==> src/rtl/level_object_table_pkg.sv <==
// Shared types and defaults for the Gold Miner level object table.
package level_object_table_pkg;

  localparam int DEF_MAX_OBJECTS = 20;
  localparam int DEF_GRID_ROWS   = 15;
  localparam int DEF_GRID_COLS   = 20;
  localparam int DEF_TYPE_W      = 3;
  localparam int DEF_IDX_W       = 9;

  // Element kinds; FILLER (0) marks an empty cell and is never stored.
  typedef enum logic [DEF_TYPE_W-1:0] {
    FILLER     = 3'd0,
    GOLD_SMALL = 3'd1,
    GOLD_BIG   = 3'd2,
    DIAMOND    = 3'd3,
    ROCK_SMALL = 3'd4,
    ROCK_BIG   = 3'd5,
    BAG        = 3'd6,
    TNT        = 3'd7
  } LEVEL_ELEMENTS;

  typedef struct packed {
    LEVEL_ELEMENTS          kind;
    logic [DEF_IDX_W-1:0]   index;
  } GRABBABLE_OBJECT_METADATA;

  typedef enum logic [1:0] {
    OP_INSERT = 2'd0,
    OP_QUERY  = 2'd1,
    OP_GRAB   = 2'd2,
    OP_CLEAR  = 2'd3
  } TABLE_OP;

  // Gold and diamonds (types 1..3) are the objects that score points.
  function automatic logic is_valuable(input logic [31:0] kind);
    return (kind >= 32'd1) && (kind <= 32'd3);
  endfunction

endpackage

==> src/rtl/level_object_free_slot_finder.sv <==
// Combinational priority encoder: lowest-numbered free table slot.
module level_object_free_slot_finder
  import level_object_table_pkg::*;
#(
  parameter int MAX_OBJECTS = DEF_MAX_OBJECTS,
  parameter int SLOT_W      = $clog2(MAX_OBJECTS)
) (
  input  logic [MAX_OBJECTS-1:0] slot_valid,
  output logic [SLOT_W-1:0]      free_slot,
  output logic                   none_free
);

  // Walk from the top slot down so the lowest free slot is the last one written.
  always_comb begin
    free_slot = '0;
    none_free = 1'b1;
    for (int i = MAX_OBJECTS - 1; i >= 0; i--) begin
      if (!slot_valid[i]) begin
        free_slot = SLOT_W'(i);
        none_free = 1'b0;
      end
    end
  end

endmodule

==> src/rtl/level_object_table.sv <==
// Registry of grabbable level objects with insert / query / grab / clear.
// Optional macro LEVEL_OBJECT_TABLE_TYPE_COUNT_EN adds the valuables_left counter.
module level_object_table
  import level_object_table_pkg::*;
#(
  parameter int MAX_OBJECTS = DEF_MAX_OBJECTS,
  parameter int GRID_ROWS   = DEF_GRID_ROWS,
  parameter int GRID_COLS   = DEF_GRID_COLS,
  parameter int TYPE_W      = DEF_TYPE_W,
  parameter int IDX_W       = DEF_IDX_W,
  parameter int SLOT_W      = $clog2(MAX_OBJECTS)
) (
  input  logic              clk,
  input  logic              resetN,
  input  logic              cmd_valid,
  output logic              cmd_ready,
  input  logic [1:0]        cmd_op,
  input  logic [TYPE_W-1:0] cmd_type,
  input  logic [IDX_W-1:0]  cmd_index,
  output logic              rsp_valid,
  output logic              rsp_hit,
  output logic              rsp_err,
  output logic [SLOT_W-1:0] rsp_slot,
  output logic [TYPE_W-1:0] rsp_type,
  output logic [SLOT_W:0]   obj_count,
  output logic              full,
  output logic              empty
`ifdef LEVEL_OBJECT_TABLE_TYPE_COUNT_EN
  ,
  output logic [SLOT_W:0]   valuables_left
`endif
);

  localparam logic [IDX_W:0]    NUM_CELLS = (IDX_W+1)'(GRID_ROWS * GRID_COLS);
  localparam logic [SLOT_W-1:0] LAST_SLOT = SLOT_W'(MAX_OBJECTS - 1);
  localparam logic [SLOT_W:0]   COUNT_MAX = (SLOT_W+1)'(MAX_OBJECTS);

  typedef enum logic [1:0] {ST_IDLE, ST_SCAN, ST_RESP} state_e;

  state_e state, state_next;

  logic [MAX_OBJECTS-1:0] slot_valid;
  logic [TYPE_W-1:0]      slot_type  [MAX_OBJECTS];
  logic [IDX_W-1:0]       slot_index [MAX_OBJECTS];

  TABLE_OP           op_q;
  logic [IDX_W-1:0]  index_q;
  logic [SLOT_W-1:0] scan_slot;
  logic [SLOT_W-1:0] free_slot;
  logic              none_free;

  TABLE_OP           cur_op;
  logic              accept, index_bad, insert_ok, insert_err, clear_all;
  logic              scan_match, grab_remove;
  logic              nxt_hit, nxt_err;
  logic [SLOT_W-1:0] nxt_slot;
  logic [TYPE_W-1:0] nxt_type;
  logic [SLOT_W:0]   count_next;
`ifdef LEVEL_OBJECT_TABLE_TYPE_COUNT_EN
  logic [SLOT_W:0]   valuables_next;
`endif

  level_object_free_slot_finder #(
    .MAX_OBJECTS (MAX_OBJECTS),
    .SLOT_W      (SLOT_W)
  ) u_free_slot (
    .slot_valid (slot_valid),
    .free_slot  (free_slot),
    .none_free  (none_free)
  );

  // Next-state, table-update strobes and the response that will be shown in RESP.
  always_comb begin
    state_next  = state;
    cmd_ready   = (state == ST_IDLE);
    cur_op      = TABLE_OP'(cmd_op);
    accept      = cmd_valid && (state == ST_IDLE);
    index_bad   = ({1'b0, cmd_index} >= NUM_CELLS);
    insert_err  = accept && (cur_op == OP_INSERT) && ((cmd_type == '0) || index_bad);
    insert_ok   = accept && (cur_op == OP_INSERT) && !insert_err && !none_free;
    clear_all   = accept && (cur_op == OP_CLEAR);
    scan_match  = (state == ST_SCAN) && slot_valid[scan_slot] && (slot_index[scan_slot] == index_q);
    grab_remove = (state == ST_RESP) && rsp_hit && (op_q == OP_GRAB);
    nxt_hit     = 1'b0;
    nxt_err     = 1'b0;
    nxt_slot    = '0;
    nxt_type    = '0;
    case (state)
      ST_IDLE: begin
        if (accept) begin
          if (cur_op == OP_INSERT) begin
            state_next = ST_RESP;
            nxt_hit    = insert_ok;
            nxt_err    = insert_err;
            if (insert_ok) begin
              nxt_slot = free_slot;
              nxt_type = cmd_type;
            end
          end else if (cur_op == OP_CLEAR) begin
            state_next = ST_RESP;
          end else if (index_bad) begin
            state_next = ST_RESP;
            nxt_err    = 1'b1;
          end else begin
            state_next = ST_SCAN;
          end
        end
      end
      ST_SCAN: begin
        if (scan_match) begin
          state_next = ST_RESP;
          nxt_hit    = 1'b1;
          nxt_slot   = scan_slot;
          nxt_type   = slot_type[scan_slot];
        end else if (scan_slot == LAST_SLOT) begin
          state_next = ST_RESP;
        end
      end
      default: state_next = ST_IDLE;
    endcase

    count_next = obj_count;
    if (clear_all)        count_next = '0;
    else if (insert_ok)   count_next = obj_count + 1'b1;
    else if (grab_remove) count_next = obj_count - 1'b1;

`ifdef LEVEL_OBJECT_TABLE_TYPE_COUNT_EN
    valuables_next = valuables_left;
    if (clear_all)
      valuables_next = '0;
    else if (insert_ok && is_valuable(32'(cmd_type)))
      valuables_next = valuables_left + 1'b1;
    else if (grab_remove && is_valuable(32'(rsp_type)))
      valuables_next = valuables_left - 1'b1;
`endif
  end

  // FSM state register.
  always_ff @(posedge clk or negedge resetN) begin
    if (!resetN) state <= ST_IDLE;
    else         state <= state_next;
  end

  // Command capture, scan pointer, valid bits, counters and response registers.
  always_ff @(posedge clk or negedge resetN) begin
    if (!resetN) begin
      op_q       <= OP_INSERT;
      index_q    <= '0;
      scan_slot  <= '0;
      slot_valid <= '0;
      obj_count  <= '0;
      full       <= 1'b0;
      empty      <= 1'b1;
      rsp_valid  <= 1'b0;
      rsp_hit    <= 1'b0;
      rsp_err    <= 1'b0;
      rsp_slot   <= '0;
      rsp_type   <= '0;
    end else begin
      if (accept) begin
        op_q      <= cur_op;
        index_q   <= cmd_index;
        scan_slot <= '0;
      end else if (state == ST_SCAN) begin
        scan_slot <= scan_slot + 1'b1;
      end
      if (clear_all) begin
        slot_valid <= '0;
      end else begin
        if (insert_ok)   slot_valid[free_slot] <= 1'b1;
        if (grab_remove) slot_valid[rsp_slot]  <= 1'b0;
      end
      obj_count <= count_next;
      full      <= (count_next == COUNT_MAX);
      empty     <= (count_next == '0);
      rsp_valid <= (state_next == ST_RESP);
      rsp_hit   <= (state_next == ST_RESP) && nxt_hit;
      rsp_err   <= (state_next == ST_RESP) && nxt_err;
      rsp_slot  <= (state_next == ST_RESP) ? nxt_slot : '0;
      rsp_type  <= (state_next == ST_RESP) ? nxt_type : '0;
    end
  end

  // Slot payload; contents of invalid slots are never looked at, so no reset.
  always_ff @(posedge clk) begin
    if (insert_ok) begin
      slot_type[free_slot]  <= cmd_type;
      slot_index[free_slot] <= cmd_index;
    end
  end

`ifdef LEVEL_OBJECT_TABLE_TYPE_COUNT_EN
  // Count of stored gold and diamonds, tracking obj_count timing.
  always_ff @(posedge clk or negedge resetN) begin
    if (!resetN) valuables_left <= '0;
    else         valuables_left <= valuables_next;
  end
`endif

endmodule

==> config.mk <==
export PLATFORM = ihp-sg13g2
export DESIGN_NAME = level_object_table
export DESIGN_NICKNAME = d
export VERILOG_FILES = /design/src/rtl/level_object_table_pkg.sv /design/src/rtl/level_object_free_slot_finder.sv /design/src/rtl/level_object_table.sv
export SDC_FILE = /design/constraint.sdc
export NUM_CORES = 1
export LEC_CHECK = 0
export BUFFER_PORTS_ARGS = -buffer_cell sg13g2_buf_2
export CORE_MARGIN = 17
export CORE_UTILIZATION = 50
export DETAILED_ROUTE_END_ITERATION = 8
export HOLD_SLACK_MARGIN = 0.05
export PLACE_DENSITY = 0.69
export SETUP_SLACK_MARGIN = 0.05
export SLEW_MARGIN = 10
export SYNTH_ARGS = -nofsm -noshare
export SYNTH_HDL_FRONTEND = slang
export SYNTH_SLANG_ARGS = --single-unit
==> constraint.sdc <==
create_clock -name clk -period 2.4 [get_ports clk]
set_input_delay 0.6 -clock clk [delete_from_list [all_inputs] [get_ports clk]]
set_output_delay 0.6 -clock clk [all_outputs]
set_load 0.05 [all_outputs]
# Yosys cells after proc, flatten, opt, wreduce, memory -nomap -nowiden
# Memories as Yosys holds them, arrays and structs flattened.
# Cells that the tools add are included.
# word_totals
register_bits	57
latch_bits	0
mem_bits_rw	240
rom_bits	0
input_bits	17
output_inout_bits	20
word_cells	142
memories	2
# mem_list
memory	depth	word_bits	read_ports	rd_clocked_by_memory_dff	write_ports	line	source
slot_index	20	9	1	0	1	level_object_table.sv:44	logic [IDX_W-1:0] slot_index [MAX_OBJECTS];
slot_type	20	3	1	0	1	level_object_table.sv:43	logic [TYPE_W-1:0] slot_type [MAX_OBJECTS];
# op_classes
add_sub_neg	3
n_mul	0
div_mod_pow	0
order_cmp	6
eq_ne	8
shift	0
muxes	85
bitwise_logic	3
n_reduce_logical	22
# op_table
operator	count
$mux 5	27
$mux 20	4
$mux 1	33
$and 20x20->20	1
$not 20->20	1
$or 20x20->20	1
$lt 5x6->1 const B	3
$mux 6	3
$mux 3	5
$logic_and 1x1->1	14
$mux 2	6
$demux 1 s5	2
$ge 5x1->1 const B	2
$pmux 5 s2	1
$eq 9x9->1	1
$ge 9x9->1 const B	1
$eq 2x2->1 const B	4
$add 6x1->6 const B	1
$eq 6x5->1 const B	1
$logic_not 6->1	1
$pmux 3 s2	1
$sub 6x1->6 const B	1
$add 5x1->5 const B	1
$bmux 1 s5	1
other kinds (9)	11

# Depth between registers and ports, before layout
# Gate-level depths: netlist (run 1).
# depth
word_depth	30
ltp_mapped	13
mapped_depth_nobuf	8

# By module
# From an unflattened synthesis (run 1), not the netlist that was laid out.
# hier_totals
hier_cells	1131
hier_area_um2	26635.3
# by_module_without_submodules
module	n_inst	cells_per_inst	area_each_um2	seq_area_each_um2
level_object_table	1	1086	26221.6	14500.7
level_object_free_slot_finder	1	45	413.7	0.0

# Worst setup path after synthesis (run 1)
# No wires, ideal clock.
# synth_path
path_type	input port to flip-flop
startpoint	input port cmd_type[1]
endpoint	memory slot_index[11][8] in the netlist's numbering
setup_ns	0.122
arrival_time_ns	1.934
required_time_ns	2.278
path_slack_ns	0.344
cell_stages	11
path_buffers	3
path_cell_list	buf_4 -> or3_1 -> nand4_1 -> a21oi_2 -> nand3_1 -> nor2_2 -> and2_1 -> buf_8 -> nor2b_2 -> buf_8 -> mux2_1
# synth_via
elab_chain_len	8
# synth_rtl
element	line	source
from (decl)	level_object_table.sv:18	input logic [TYPE_W-1:0] cmd_type,
$logic_not 3->1	level_object_table.sv:79	insert_err = accept && (cur_op == OP_INSERT) && ((cmd_type == '0) || index_bad);
$logic_or 1x1->1	level_object_table.sv:79	
$logic_and 1x1->1	level_object_table.sv:79	
$logic_not 1->1	level_object_table.sv:80	insert_ok = accept && (cur_op == OP_INSERT) && !insert_err && !none_free;
$logic_and 1x1->1 (2 in a row)	level_object_table.sv:80	
$mux 1	level_object_table.sv:186	if (insert_ok) begin
$mux 1 (not written as such)	level_object_table.sv:188	slot_index[free_slot] <= cmd_index;
to (decl)	level_object_table.sv:44	
# Every way passes these cells.

# Worst setup path in the final report (run 1)
# layout_path
startpoint	register scan_slot[2]
endpoint	register rsp_slot[4]
# layout_via
elab_chain_len	8
elab_cells_between_ends	14
cone_classes	eq/ne (3); mux (8); reduce/logical (2); memory (1)
# layout_rtl
element	line	source
from (decl)	level_object_table.sv:48	logic [SLOT_W-1:0] scan_slot;
from (signal assigned)	level_object_table.sv:165	scan_slot <= scan_slot + 1'b1;
parallel branches: the longest is 7 deep, another holds $mem_v2 20x9	--	
$mux 5 *	level_object_table.sv:179	rsp_slot <= (state_next == ST_RESP) ? nxt_slot : '0;
to (signal assigned)	level_object_table.sv:179	
to (decl)	level_object_table.sv:23	output logic [SLOT_W-1:0] rsp_slot,
# Mark *: on every way between the ends. The select of a mux whose other input is x is not followed.
# A chain may end at the register's enable or synchronous reset.

==> metrics.csv, run 1 <==
stage;metric;value;unit
timing;Period minus WS final;2.18;ns
global_route;vias in the first global route;9695;
flow_run;Max Cap Viol;0;
route;Initial DRC Count;369;
worst_setup_path;critical-path maximum fanout;8;
worst_setup_path;Worst R2R Path Depth;11;
clock_tree;Post-CTS Setup Bufs;0;
worst_hold_path;worst hold start;slot_index[1][5];
cells_and_area;final non-filler cell total;1446;
global_route;largest net degree at the start of global routing;9;
power;Pwr Total;14500;µW
route;DR WL/cell;34.0;µm
worst_setup_path;Critical Path AT;2.34;ns
route;drt pass-1 iters;5;
synthesis;post-synthesis cell type count;37;
synthesis;post-synthesis xor/xnor area fraction;0.885;%
floorplanning;io pins;37;
global_route;grt ovf;0;
synthesis;sequential-to-total area share from yosys stat;55.3;%
floorplanning;DIE HEIGHT;263;µm
power;Peak VDD IR;6.42;mV
timing;Clock Skews;0.00857;ns
status;outcome;completed;
global_route;first-pass GRT wire length;74100;µm
timing;final setup TNS;0;ns
timing;Fmax;459;MHz
clock_tree;clock sink count;296;
clock_tree;CTS Root Cell;buf_8;
cells_and_area;Area Overhead vs Synth;15.9;%
cells_and_area;design area;30400;µm²
synthesis;Yosys reg bits;296;
timing;Max-slew headroom;77.7;%
place;cell total after placement;1397;
timing;Tcrit/Tclk final;90.7;%
global_route;antenna violations before repair;0;
clock_tree;cts repair resizes;0;
clock_tree;later-pin clock latency in the skew report;0.31;ns
worst_setup_path;Critical Path Start Type;flop;
timing;RSZ-0062 raised after global routing;false;
clock_tree;Hold Buf Count CTS;0;
cells_and_area;Finished Core Util;58.7;%
worst_hold_path;Hold Path Depth;2;
worst_setup_path;Critical R2R Launch;scan_slot[2];
synthesis;mux contribution to synthesized area;28.1;%
place;Buffers on Ports;36;
clock_tree;Clock Path Buffers;3;
worst_setup_path;Critical R2R Capture;rsp_slot[4];
clock_tree;CTS clock-pin slew for the worst setup and hold paths;0.03;ns
worst_hold_path;Hold Crit Endpoint;slot_index[1][5];
place;gpl congestion;0.453;
worst_setup_path;Setup crit end kind;flop;
global_route;Total GRT Usage;9.34;%
place;placed cell areas;28400;µm²
clock_tree;CTS Buf Count;46;
cells_and_area;share of cells above drive strength 1;9.82;%
synthesis;Synth Warn #;1;
worst_setup_path;Critical Path RT;2.56;ns
cells_and_area;Fillers;2505;
worst_setup_path;critical path startpoint;scan_slot[2];
cells_and_area;n_diodes;0;
timing;Slew Limit Fails;0;
floorplanning;number of core rows;60;
route;drc violations;0;
synthesis;Avg Cell Area, Syn;24.2;µm²
worst_setup_path;flop2flop setup slack;0.22;ns
timing;final hold violations;0;
clock_tree;TritonCTS clock tree;built;
route;detailed-route via count;9168;
floorplanning;Core Area;51800;µm²
power;Leak;1.55;µW
place;Post-DP HPWL;37100;µm
worst_setup_path;WS Path Type;flop to flop;
floorplanning;n_taps;0;
synthesis;top_reg_cell synth;dfrbpq_1;
timing;actual slew at the worst max-slew pin;0.560;ns
route;antenna-violating nets left;0;
power;Pwr Density;476;nW/µm²
synthesis;largest family of logic cells by synthesized area;multiplexers;
cells_and_area;Total Nets Final;1462;
route;vias per cell;6.34;
synthesis;area of the mapped netlist;26200;µm²
floorplanning;Starting Density;50.6;%
route;drt total wl;49100;µm
timing;Final setup viols;0;
floorplanning;Die X;263;µm
synthesis;simple-gate share of the synthesized area;6.11;%
floorplanning;Die ar.;69200;µm²
synthesis;Cells after Synth;1086;
clock_tree;CTS HTree Levels;3;
timing;max-fanout violation count;0;
synthesis;complex-gate fraction of the synthesized area;4.13;%
worst_hold_path;Tightest Hold Check Type;flop to flop;
layer usage:
layer	up-vias	track usage [%]	routed length (µm)
Metal4	0	0.0374	1110
Metal2	4311	23.1	26400
Metal3	160	15.0	21600
Metal5	-	0	0
Metal1	4697	-	-
power by group:
part	internal, µW	switching (µW)
clock network	2690	1440
registers	7300	224
logic	1570	1240
kinds of logic after synthesis:
kind of cell    count (synthesis)
other cells                     1
compound gates                100
mux                           337
simple gates                  180
flops                         296
buf+inv                       156
xor+xnor                       16
synthesized netlist by cell type (all sizes together) (4+ instances only):
master  count  share of area (%)
a21oi      20               0.71
a221oi     27                1.5
a22oi      10               0.41
and2       17               0.59
and3        5               0.24
buf       112                4.6
dfrbpq    296                 55
inv        44               0.91
mux2      274                 19
mux4       63                9.1
nand2      41                1.2
nand2b     10               0.35
nand3      16               0.55
nand4      12               0.50
nor2       34                1.0
nor2b      15               0.55
nor3       18               0.62
o21ai      41                1.4
xnor2      12               0.66
xor2        4               0.22
area by class of cell:
class,count,area [µm²],share of cell area (%)
timing repair buffer,184,1610,5.30
tie,240,1740,5.73
inverter,44,240,0.787
multi-input combinational,633,10300,33.8
sequential,296,14500,47.7
clock buffer,49,2030,6.66
sequential cells by signal, indices dropped and copies added, names as in the netlist:
| register | flops |
|---|---|
| obj_count | 6 |
| slot_index | 180 |
| rsp_type | 3 |
| op_q | 2 |
| scan_slot | 5 |
| rsp_hit | 1 |
| rsp_err | 1 |
| slot_type | 60 |
| index_q | 9 |
| full | 1 |
| empty | 1 |
| rsp_slot | 5 |
| state | 1 |
| slot_valid | 20 |
| rsp_valid | 1 |
critical path: stages (launching register included):
cell and delay [ns]:
dfrbpq_1 0.33, buf_4 0.23, buf_8 0.12, mux2_1 0.10, mux4_1 0.20, mux2_1 0.12
or3_1 0.07, nand4_1 0.12, nor4_1 0.23, nand4_1 0.15, buf_2 0.17, o21ai_1 0.16
through the flow:
step,hold slack [ns],setup WS (ns)
floorplan,0.260,0.344
global placement,0.271,0.164
detailed placement,0.281,0.141
CTS,0.288,0.248
global route,0.306,0.0589
finish,0.288,0.223
how the worst max path moves through the flow:
stage                              to  slack (ns)  cells past startpoint
detailed placement  slot_index[11][5]        0.14                     10
finish                    rsp_slot[4]        0.22                     11
global route              rsp_slot[4]        0.06                     11
global placement       slot_valid[14]        0.16                     11
floorplan           slot_index[11][8]        0.34                     11
CTS                       rsp_slot[4]        0.25                     11
cell usage in the layout (no fill, tap or decap), types with 5 or more instances in the layout:
master / count
buf_8: 16
buf_4: 5
a221oi_1: 27
o21ai_1: 41
xnor2_1: 12
and2_1: 17
a21oi_1: 19
mux2_1: 274
nor2b_1: 13
mux4_1: 63
nand4_1: 12
nand2b_1: 10
nand3_1: 16
buf_1: 102
tiehi: 240
inv_1: 44
nand2_1: 38
nor2_1: 30
buf_2: 70
dfrbpq_1: 296
nor3_1: 18
a22oi_1: 10
buf_16: 40
(Power assumes the default switching activity.)
==> run 2, diff against run 1 <==
--- a/config.mk
+++ b/config.mk
@@ -10,7 +10,7 @@
 export CORE_UTILIZATION = 50
 export DETAILED_ROUTE_END_ITERATION = 8
 export HOLD_SLACK_MARGIN = 0.05
-export PLACE_DENSITY = 0.69
+export PLACE_DENSITY = 0.71
 export SETUP_SLACK_MARGIN = 0.05
 export SLEW_MARGIN = 10
 export SYNTH_ARGS = -nofsm -noshare
==> constraint.sdc (replaced) <==
create_clock -name clk -period 2 [get_ports clk]
set_input_delay 0.5 -clock clk [delete_from_list [all_inputs] [get_ports clk]]
set_output_delay 0.5 -clock clk [all_outputs]
set_load 0.05 [all_outputs]
==> run 2 against run 1 <==
  * Hold slack improved by 0.0013 ns
  * Largest power group unchanged
  * Critical path depth decreased by 1
  * Sequential power increased by 20%
  * Setup slack got worse by 0.097 ns
  * Sequential share of layout area decreased by 1.3 points
  * Core utilization increased by 1.6 points
==> metrics.csv, run 2 (same netlist as run 1, synthesis figures left out) <==
stage;metric;value;unit;change
clock_tree;CTS Buf Count;46;;unchanged
status;outcome;completed;;
clock_tree;CTS Root Cell;buf_8;;
place;gpl congestion;0.449;;-0.88%
flow_run;Max Cap Viol;0;;unchanged
clock_tree;TritonCTS clock tree;built;;
clock_tree;clock sink count;296;;unchanged
worst_setup_path;Critical Path Start Type;flop;;
timing;Tcrit/Tclk final;93.7;%;+3.0 points
floorplanning;Starting Density;50.6;%;unchanged
worst_setup_path;Worst R2R Path Depth;10;;-1
cells_and_area;max reg flops;180;;unchanged
route;vias per cell;6.25;;-1.4%
worst_setup_path;Critical R2R Launch;scan_slot[3];;
cells_and_area;Finished Core Util;60.3;%;+1.6 points
global_route;Total GRT Usage;9.28;%;-0.058 points
cells_and_area;Total Nets Final;1508;;+3.1%
cells_and_area;Area Overhead vs Synth;19.1;%;
clock_tree;later-pin clock latency in the skew report;0.31;ns;about the same
route;DR WL/cell;32.7;µm;-3.8%
cells_and_area;register with the most flip-flops;slot_index;;
global_route;antenna violations before repair;0;;unchanged
power;Pwr Density;554;nW/µm²;+17%
place;Buffers on Ports;36;;unchanged
power;Pwr Total;17300;µW;+20%
clock_tree;Hold Buf Count CTS;0;;unchanged
worst_setup_path;WS Path Type;flop to flop;;
route;drt total wl;48800;µm;-0.75%
timing;max-fanout violation count;0;;unchanged
timing;post-layout worst setup margin;0.127;ns;-0.0965 ns
cells_and_area;commonest non-fill, non-tap cell in the layout;dfrbpq_1;;
floorplanning;Die ar.;69200;µm²;unchanged
floorplanning;number of core rows;60;;unchanged
floorplanning;DIE HEIGHT;263;µm;unchanged
timing;Fmax;534;MHz;+16%
worst_setup_path;critical-path maximum fanout;8;;unchanged
global_route;vias in the first global route;10000;;+3.4%
floorplanning;Core Area;51800;µm²;unchanged
floorplanning;Die X;263;µm;unchanged
floorplanning;n_taps;0;;unchanged
timing;final hold violations;0;;unchanged
clock_tree;Clock Path Buffers;3;;unchanged
worst_setup_path;critical path startpoint;scan_slot[3];;
clock_tree;CTS HTree Levels;3;;unchanged
global_route;largest net degree at the start of global routing;9;;unchanged
route;detailed-route via count;9329;;+1.8%
place;Post-DP HPWL;36700;µm;-1.3%
worst_setup_path;Critical Path AT;2.04;ns;-0.30 ns
route;Initial DRC Count;476;;+29%
global_route;grt ovf;0;;unchanged
worst_setup_path;Critical Path RT;2.17;ns;-0.39 ns
worst_setup_path;Setup crit end kind;flop;;
route;drt pass-1 iters;5;;unchanged
worst_setup_path;flop2flop setup slack;0.13;ns;-0.10 ns
route;antenna-violating nets left;0;;unchanged
timing;RSZ-0062 raised after global routing;true;;
cells_and_area;Fillers;2457;;-1.9%
cells_and_area;top flop regs;slot_index x180, slot_type x60, slot_valid x20;;
global_route;first-pass GRT wire length;73800;µm;-0.37%
timing;final setup TNS;0;ns;unchanged
power;Leak;1.51;µW;-2.5%
worst_setup_path;Critical R2R Capture;rsp_type[0];;
timing;Clock Skews;0.00581;ns;-0.00276 ns
route;drc violations;0;;unchanged
power;Peak VDD IR;14.1;mV;+120%
cells_and_area;n_diodes;0;;unchanged
worst_setup_path;Critical Path End;rsp_type[0];;
place;pre-CTS setup slack;-0.179;ns;-0.319 ns
floorplanning;io pins;37;;unchanged
timing;Max-slew headroom;85.4;%;+7.7 points
timing;actual slew at the worst max-slew pin;0.367;ns;-0.194 ns
worst_hold_path;Tightest Hold Check Type;flop to flop;;
timing;Period minus WS final;1.87;ns;-0.303 ns
clock_tree;CTS clock-pin slew for the worst setup and hold paths;0.03;ns;about the same
cells_and_area;most frequent cells in the layout;dfrbpq_1 (293), mux2_1 (274), tiehi (240);;
timing;Final setup viols;0;;unchanged
cells_and_area;share of cells above drive strength 1;11.5;%;+1.7 points
timing;Slew Limit Fails;0;;unchanged
run 2: cell types whose count changed in the layout (fill, tap and decap cells not counted), sizes merged:
cell and change:
buf +46
run 2: routing by layer:
layer / track usage (%) / vias up / wire length, µm
Metal1: - / 4786 / -
Metal2: 22.6 / 4350 / 25800
Metal3: 15.1 / 183 / 21500
Metal4: 0.150 / 10 / 1420
Metal5: 0.0349 / - / 94
run 2: how the worst min path moves through the flow:
stage                     startpoint               end  slack (ns)  cells past startpoint
finish                       op_q[1]           op_q[1]        0.29                      2
global route        slot_index[1][5]  slot_index[1][5]        0.30                      2
CTS                 slot_index[1][5]  slot_index[1][5]        0.29                      2
detailed placement           op_q[1]           op_q[1]        0.28                      2
global placement             op_q[1]           op_q[1]        0.27                      2
floorplan                    op_q[1]           op_q[1]        0.26                      2
run 2: worst max-delay path, stage by stage, from the launching register on:
cell,delay [ns]
dfrbpq_1,0.26
buf_1,0.26
mux4_1,0.19
mux2_1,0.12
mux2_1,0.13
a221oi_1,0.17
a21oi_1,0.09
nor2_1,0.10
nand4_1,0.13
buf_4,0.14
o21ai_1,0.12
run 2: final cells by class:
type / count / area, µm² / area share, %
inverters: 44 / 241 / 0.772
flip-flops and latches: 296 / 14500 / 46.4
clock buffers: 49 / 2030 / 6.48
tie cells: 240 / 1740 / 5.57
multi-input cells: 633 / 10300 / 33.0
repair buffers: 230 / 2420 / 7.73
run 2: report_power, final:
| group | internal, µW | total [µW] | switching, µW |
|---|---|---|---|
| logic | 1890 | 3350 | 1460 |
| registers | 8770 | 9040 | 271 |
| clock network | 3230 | 4940 | 1720 |
| total | 13900 | 17300 | 3440 |
run 2: repair_timing:
action / CTS / global route
endpoints found under the setup margin: 9 / 24
endpoints found under the hold margin: 0 / 0
pin swaps: 0 / 7
gates resized for setup: 6 / 9
setup buffers: 0 / 7
run 2: metrics by stage:
step,instance area [µm²],instances,hold slack [ns]
5_1_grt,31300,1492,0.303
6_report,31300,1492,0.289
3_3_place_gp,29100,1436,0.273
4_1_cts,31200,1485,0.288
3_5_place_dp,29100,1436,0.276
2_1_floorplan,28000,1325,0.260
